### src/rtl/clk_div_prog_pkg.sv
// Shared constants for the programmable clock divider.
`timescale 1ns/1ps
package clk_div_prog_pkg;
   localparam int unsigned CNT_W_DEF     = 8;
   localparam int unsigned DEF_RATIO_DEF = 15;
   localparam int unsigned MIN_RATIO     = 2;
endpackage

### src/rtl/clk_div_prog_if.sv
// Control/status bundle between the divider and its user.
`timescale 1ns/1ps
interface clk_div_prog_if
   import clk_div_prog_pkg::*;
#(
   parameter int unsigned CNT_W = CNT_W_DEF
);
   logic             en;
   logic [CNT_W-1:0] ratio_in;
   logic             ratio_ld;
   logic             clk_div;
   logic             tick;
   logic             active;
   logic             pend;
   logic             err;

   modport master (
      output en, ratio_in, ratio_ld,
      input  clk_div, tick, active, pend, err
   );

   modport slave (
      input  en, ratio_in, ratio_ld,
      output clk_div, tick, active, pend, err
   );
endinterface

### src/rtl/clk_div_ctrl.sv
// Period counter, shadow/active ratio, pend/err flags and start/stop control.
`timescale 1ns/1ps
module clk_div_ctrl
   import clk_div_prog_pkg::*;
#(
   parameter int unsigned CNT_W     = CNT_W_DEF,
   parameter int unsigned DEF_RATIO = DEF_RATIO_DEF
) (
   input  logic             clk,
   input  logic             rst,
   input  logic             en,
   input  logic [CNT_W-1:0] ratio_in,
   input  logic             ratio_ld,
   output logic [CNT_W-1:0] cnt_nxt,
   output logic [CNT_W-1:0] ratio_nxt,
   output logic             run_nxt,
   output logic             ratio_odd,
   output logic             tick,
   output logic             active,
   output logic             pend,
   output logic             err
);
   localparam logic [CNT_W-1:0] DEF_R = CNT_W'(DEF_RATIO);
   localparam logic [CNT_W-1:0] MIN_R = CNT_W'(MIN_RATIO);

   logic [CNT_W-1:0] cnt_q, cnt_d;
   logic [CNT_W-1:0] ratio_q, ratio_d;
   logic [CNT_W-1:0] shadow_q, shadow_d;
   logic             pend_q, pend_d;
   logic             err_q, err_d;
   logic             active_q, active_d;
   logic             tick_q, tick_d;
   logic             boundary;
   logic             legal;
   logic             load_ok;

   always_comb begin
      boundary = active_q && (cnt_q == ratio_q - CNT_W'(1));
      legal    = (ratio_in >= MIN_R);
      load_ok  = ratio_ld && legal;
      cnt_d    = cnt_q;
      ratio_d  = ratio_q;
      shadow_d = shadow_q;
      pend_d   = pend_q;
      active_d = active_q;
      err_d    = err_q | (ratio_ld & ~legal);
      if (!active_q) begin
         // Idle: loads go straight to the active ratio, counter parked at 0.
         active_d = en;
         cnt_d    = '0;
         if (load_ok) begin
            ratio_d  = ratio_in;
            shadow_d = ratio_in;
            pend_d   = 1'b0;
         end
      end else if (boundary) begin
         active_d = en;
         cnt_d    = '0;
         if (load_ok) begin
            ratio_d  = ratio_in;
            shadow_d = ratio_in;
            pend_d   = 1'b0;
         end else if (pend_q) begin
            ratio_d = shadow_q;
            pend_d  = 1'b0;
         end
      end else begin
         cnt_d = cnt_q + CNT_W'(1);
         if (load_ok) begin
            shadow_d = ratio_in;
            pend_d   = 1'b1;
         end
      end
      tick_d = active_d && (cnt_d == '0);
   end

   always_ff @(posedge clk) begin
      if (rst) begin
         cnt_q    <= '0;
         ratio_q  <= DEF_R;
         shadow_q <= DEF_R;
         pend_q   <= 1'b0;
         err_q    <= 1'b0;
         active_q <= 1'b0;
         tick_q   <= 1'b0;
      end else begin
         cnt_q    <= cnt_d;
         ratio_q  <= ratio_d;
         shadow_q <= shadow_d;
         pend_q   <= pend_d;
         err_q    <= err_d;
         active_q <= active_d;
         tick_q   <= tick_d;
      end
   end

   always_comb begin
      cnt_nxt   = cnt_d;
      ratio_nxt = ratio_d;
      run_nxt   = active_d;
      ratio_odd = ratio_q[0];
      tick      = tick_q;
      active    = active_q;
      pend      = pend_q;
      err       = err_q;
   end
endmodule

### src/rtl/clk_div_prog.sv
// Programmable 50%-duty clock divider; odd ratios use a falling-edge retime flop.
`timescale 1ns/1ps
module clk_div_prog
   import clk_div_prog_pkg::*;
#(
   parameter int unsigned CNT_W     = CNT_W_DEF,
   parameter int unsigned DEF_RATIO = DEF_RATIO_DEF
) (
   input  logic           clk,
   input  logic           rst,
   clk_div_prog_if.slave  bus
);
   logic [CNT_W-1:0] cnt_nxt;
   logic [CNT_W-1:0] ratio_nxt;
   logic [CNT_W-1:0] half_nxt;
   logic             run_nxt;
   logic             ratio_odd;
   logic             q_p_q, q_p_d;
   logic             q_n_q, q_n_d;

   clk_div_ctrl #(
      .CNT_W     (CNT_W),
      .DEF_RATIO (DEF_RATIO)
   ) u_ctrl (
      .clk       (clk),
      .rst       (rst),
      .en        (bus.en),
      .ratio_in  (bus.ratio_in),
      .ratio_ld  (bus.ratio_ld),
      .cnt_nxt   (cnt_nxt),
      .ratio_nxt (ratio_nxt),
      .run_nxt   (run_nxt),
      .ratio_odd (ratio_odd),
      .tick      (bus.tick),
      .active    (bus.active),
      .pend      (bus.pend),
      .err       (bus.err)
   );

   // High phase spans ceil(N/2) counts of the period that the next count belongs to.
   always_comb begin
      half_nxt = (ratio_nxt >> 1) + CNT_W'(ratio_nxt[0]);
      q_p_d    = run_nxt && (cnt_nxt < half_nxt);
      q_n_d    = rst ? 1'b0 : q_p_q;
   end

   always_ff @(posedge clk) begin
      if (rst) q_p_q <= 1'b0;
      else     q_p_q <= q_p_d;
   end

   always_ff @(negedge clk) begin
      q_n_q <= q_n_d;
   end

   // Odd N: AND with the half-cycle-late copy trims half a cycle off the high phase.
   always_comb begin
      bus.clk_div = ratio_odd ? (q_p_q & q_n_q) : q_p_q;
   end
endmodule

### src/flat_wrapper.sv
// flat-port wrapper written by rule: the top's interface ports become plain ports
module clk_div_prog_flat import clk_div_prog_pkg::*;
#(
   parameter int unsigned CNT_W     = CNT_W_DEF,
   parameter int unsigned DEF_RATIO = DEF_RATIO_DEF
)
  (clk, rst, bus_en, bus_ratio_in, bus_ratio_ld, bus_clk_div, bus_tick, bus_active, bus_pend, bus_err);
  clk_div_prog_if #(.CNT_W(CNT_W)) bus_i ();
  input  logic clk;
  input  logic rst;
  input wire logic [$bits(bus_i.en)-1:0] bus_en;
  input wire logic [$bits(bus_i.ratio_in)-1:0] bus_ratio_in;
  input wire logic [$bits(bus_i.ratio_ld)-1:0] bus_ratio_ld;
  output wire logic [$bits(bus_i.clk_div)-1:0] bus_clk_div;
  output wire logic [$bits(bus_i.tick)-1:0] bus_tick;
  output wire logic [$bits(bus_i.active)-1:0] bus_active;
  output wire logic [$bits(bus_i.pend)-1:0] bus_pend;
  output wire logic [$bits(bus_i.err)-1:0] bus_err;
  assign bus_i.en = bus_en;
  assign bus_i.ratio_in = bus_ratio_in;
  assign bus_i.ratio_ld = bus_ratio_ld;
  assign bus_clk_div = bus_i.clk_div;
  assign bus_tick = bus_i.tick;
  assign bus_active = bus_i.active;
  assign bus_pend = bus_i.pend;
  assign bus_err = bus_i.err;
  clk_div_prog #(.CNT_W(CNT_W), .DEF_RATIO(DEF_RATIO)) u_core (.clk(clk), .rst(rst), .bus(bus_i));
endmodule
### config.mk
export PLATFORM = asap7
export DESIGN_NAME = clk_div_prog_flat
export DESIGN_NICKNAME = d
export VERILOG_FILES = /design/src/rtl/clk_div_prog_pkg.sv /design/src/rtl/clk_div_prog_if.sv /design/src/rtl/clk_div_ctrl.sv /design/src/rtl/clk_div_prog.sv /design/src/flat_wrapper.sv
export SDC_FILE = /design/constraint.sdc
export NUM_CORES = 1
export LEC_CHECK = 0
export ABC_AREA = 1
export BUFFER_PORTS_ARGS = -buffer_cell BUFx2_ASAP7_75t_R
export CORE_ASPECT_RATIO = 2
export CORE_MARGIN = 1.5
export CORE_UTILIZATION = 50
export CORNER = BC
export DETAILED_ROUTE_END_ITERATION = 6
export PLACE_DENSITY_LB_ADDON = 0.25
export SYNTH_ARGS = -nofsm -noshare
export SYNTH_HDL_FRONTEND = slang
export SYNTH_SLANG_ARGS = --single-unit
### constraint.sdc
# times in ps, capacitances in fF
create_clock -name clk -period 320 [get_ports clk]
set_input_delay 32 -clock clk [delete_from_list [all_inputs] [get_ports clk]]
set_output_delay 32 -clock clk [all_outputs]
set_load 10 [all_outputs]
Word-level counts from Yosys, hierarchy flattened
Index checks and enable logic that the tools add are counted.
- input bits: 12
- output and inout port bits: 5
- logic and storage cells: 41
- bits in registers: 30
- reductions and logical operators: 8
- mux-type cells: 14
- bitwise logic cells: 4
- add/subtract/negate cells: 3
- eq/ne operators: 1
- order comparisons: 2
- operators by type and width (operator ; number):
    $mux W8 ; 7
    $add A7 B1 Y8 ; 1
    $add A8 B1 Y8 const B ; 1
    $eq A8 B8 Y1 ; 1
    $ge A8 B2 Y1 const B ; 1
    $logic_not A8 Y1 ; 1
    $lt A8 B8 Y1 ; 1
    $sub A8 B1 Y8 const B ; 1
    $mux W1 ; 7
    $logic_and A1 B1 Y1 ; 4
    $reduce_bool A2 Y1 ; 2
    $and A1 B1 Y1 ; 2
    $reduce_and A2 Y1 ; 1
    $not A1 Y1 ; 1
    $or A1 B1 Y1 ; 1

Depth between registers and ports, before layout
- depth after elaboration: 8
- gate-level depth with buffers: 22
- gate-level depth less buffers: 21

Cells and area by module
From an unflattened synthesis, not the netlist that was laid out.
- cell total of the unflattened synthesis: 346
- area, all modules: 39.818 um^2
- modules (own cells, without submodules) (module ; instances ; area each (um^2) ; cells each):
    clk_div_ctrl ; 1 ; 33.607 ; 289
    clk_div_prog ; 1 ; 6.211 ; 57

==> results.cfg <==
[route]
wl_m4_um = 28
routed_wl_um = 840
wire_per_inst_um = 1.556
drt-pass1-iter-count = 4
drt_iter0_drc = 19
post-route-drc-count = 0
wl_m3_um = 527
vias = 3095
via_per_inst = 5.731
ant_nets = 0
drt-m2-wl_um = 255

[critical_path]
worstPathMaxFanout = 7
path_class = flop to flop
end_kind = flop
rrSetupSlack_ps = -13
crit_path_start_kind = flop
crit_path_start = u_core.u_ctrl.ratio_q[1]
cp.arrival_ps = 367
rr_startpoint = u_core.u_ctrl.ratio_q[1]
reg2reg_to = u_core.q_p_q
worstSetupEndpoint = u_core.q_p_q
reg2reg_depth = 18
cp_data_required_time_ps = 354

[synth]
ys.warnings.count = 1
syn_avg_cell_area_um2 = 0.1130
synth_flop_cell = DFFHQNx1
synth_nets = 381
async_flop_share = 0
synthCells = 369
synth_area_um2 = 41.71
yosysSeqAreaShare = 0.2097
synth.distinct_cells = 29
synth-seq-cells = 30

[min_path]
min_path_type = primary input to flop

[timing]
fin_skew_ps = 2.225
rsz0062_at_grt = true
timing.final.ws_setup_ps = -13.01
final-setup-viol-count = 1
worst_pin_slew_ps = 58.99
hold_violations = 0
slew_headroom = 0.8157
drv_slew = 0
clock.fmax_mhz = 3003
finalCritPeriodShare = 1.041
min_period_ps = 333.0

[job]
drv_cap = 0

[placed_design]
hpwl_um = 719.6
numPortBuffers = 16
place_congestion = 0.5393

[power]
power.density_nw_per_um2 = 8880
power_w = 0.0004555
vdd_drop_max_mv = 3.111
power.leakage_nw = 34.14

[global_routing]
grt_pass1_vias = 3098
gr-total-overflow = 0
grt_max_degree = 21
grt_use_total = 0.07231
grt_pass1_wl_um = 1365

[clocking]
clkTransAtPathRegs_ps = 16
clockBufferDepth = 2
cts_max_level = 2
cts.root.buffer_cell = BUFx4
cts_buffers = 5
clk_latency_ps = 41
cts.sinks = 30
cts_tree = done

[die]
rows = 47
core_um2 = 81.55
ios = 17
die_x_um = 9.458
dieArea_um2 = 150.5
initial_utilization = 0.5115
fp.dieH_um = 15.92

[cells_and_area]
nNetsFinal = 457
final_core_util = 0.6290
area_delta_synth_final_pct = 22.97
drive_gt1_frac = 0.3879
fillerInstances = 459
diodes = 0

[outcome]
violations = negative setup slack
outcome = complete, but fails checks
-- layout make-up --
cell class | count | area, um2 | area share
clock buffer | 8 | 0.8602 | 0.01677
multi-input combinational | 262 | 28.37 | 0.5532
sequential | 30 | 8.763 | 0.1708
inverter | 61 | 2.887 | 0.05628
timing repair buffer | 85 | 7.669 | 0.1495
tap | 94 | 2.741 | 0.05344
-- flip-flops by register name, indices dropped and copies added, names as in the netlist --
| signal | cells |
|---|---|
| u_core.q_p_q | 1 |
| u_core.u_ctrl.active | 1 |
| u_core.u_ctrl.err | 1 |
| u_core.q_n_q | 1 |
| u_core.u_ctrl.tick | 1 |
| u_core.u_ctrl.pend | 1 |
| u_core.u_ctrl.shadow_q | 8 |
| u_core.u_ctrl.ratio_q | 8 |
| u_core.u_ctrl.cnt_q | 8 |
-- cell usage in the layout, fill, tap and decap left out, types with 7 or more instances in the layout --
cell / instances
AND2x2: 10
AOI21x1: 31
AND3x1: 13
NOR2x1: 39
AO21x1: 8
OA21x2: 30
NAND2x2: 11
NOR2x2: 9
XOR2x2: 8
NOR3x1: 7
NAND2x1: 49
BUFx2: 16
BUFx3: 61
INVx1: 57
OAI21x1: 30
BUFx6f: 8
DFFHQNx1: 28
NAND3x1: 7
-- logic make-up (layout without fill, tap and decap cells) --
family                    after synthesis  after routing  synth area share
AOI/OAI and AO/OA                      99             99            0.2607
buffers and inverters                  77            154            0.1157
DFF                                    30             30            0.2097
xor gates and xnor gates               11             11           0.04229
and+or+nand+nor                       152            152            0.3715
-- routing by layer --
metal,GRT usage,vias up,share of wire
M3,0.1889,82,0.63
M6,0,0,0
M4,0.009552,22,0.033
M7,0,-,0
M5,0.02548,0,0.033
M1,-,1313,-
M2,0.1174,1678,0.30
-- repair_timing --
action,CTS,global route
setup endpoints to repair,1,1
endpoints found under the hold margin,0,0
hold buffers,0,0
setup buffers,2,1
pin swaps,3,3
resized for setup,0,2
-- worst max-delay path, stage by stage (launching register included) --
cell and delay [ps]:
DFFHQNx1 48, BUFx3 21, XOR2x2 27, NAND2x2 8, NAND3x1 14, NOR2x1 13
NAND3x1 18, NOR2x2 20, BUFx6f 19, AOI21x1 10, AOI21x1 14, NOR2x2 13
NAND2x2 16, BUFx3 18, OAI21x1 14, AOI21x1 11, OAI21x1 14, NOR2x1 10
AOI21x1 9
-- synth_stat cells (3+ instances only) --
master | number | area (um2)
NOR2x2 | 8 | 1.166
XNOR2x2 | 3 | 0.4811
AOI21x1 | 31 | 3.616
AND3x1 | 13 | 1.137
OA21x2 | 30 | 3.062
NOR3x1 | 7 | 1.123
NAND2x1 | 52 | 4.549
DFFHQNx1 | 29 | 8.456
NOR2x1 | 40 | 3.499
AO21x1 | 8 | 0.6998
XOR2x2 | 8 | 1.283
OR2x2 | 3 | 0.2624
INVx1 | 57 | 2.493
BUFx6f | 5 | 0.7290
NAND3x1 | 7 | 1.123
AND2x2 | 10 | 0.8748
OAI21x1 | 30 | 3.499
BUFx2 | 7 | 0.5103
NAND2x2 | 8 | 1.166
-- stage by stage --
stage | setup TNS, ps | hold slack (ps) | cells | setup slack, ps | cell area, um2
2_1_floorplan | -8.773 | 40.09 | 369 | -8.773 | 41.82
3_3_place_gp | -19.98 | 45.82 | 529 | -19.98 | 50.05
3_5_place_dp | -22.25 | 46.19 | 529 | -22.25 | 50.05
4_1_cts | -15.25 | 6.898 | 539 | -15.25 | 51.09
5_1_grt | -27.17 | 5.845 | 540 | -27.17 | 51.29
6_report | -13.01 | 7.931 | 540 | -13.01 | 51.29
-- power breakdown --
part	internal, W	switching, W	leakage (nW)
combinational	0.0000820	0.000104	28.8
clock	0.0000598	0.0000534	0.641
sequential	0.000150	0.00000646	4.71
-- how the worst min path moves through the flow --
stage / startpoint / end / cells past startpoint
global route: bus_en / u_core.u_ctrl.active / 2
finish: bus_en / u_core.u_ctrl.active / 2
detailed placement: u_core.u_ctrl.shadow_q[0] / u_core.u_ctrl.shadow_q[0] / 2
floorplan: bus_ratio_in[0] / u_core.u_ctrl.shadow_q[0] / 2
CTS: bus_en / u_core.u_ctrl.active / 2
global placement: u_core.u_ctrl.shadow_q[3] / u_core.u_ctrl.shadow_q[3] / 2
No activity file was read; power rests on OpenSTA's default activity.
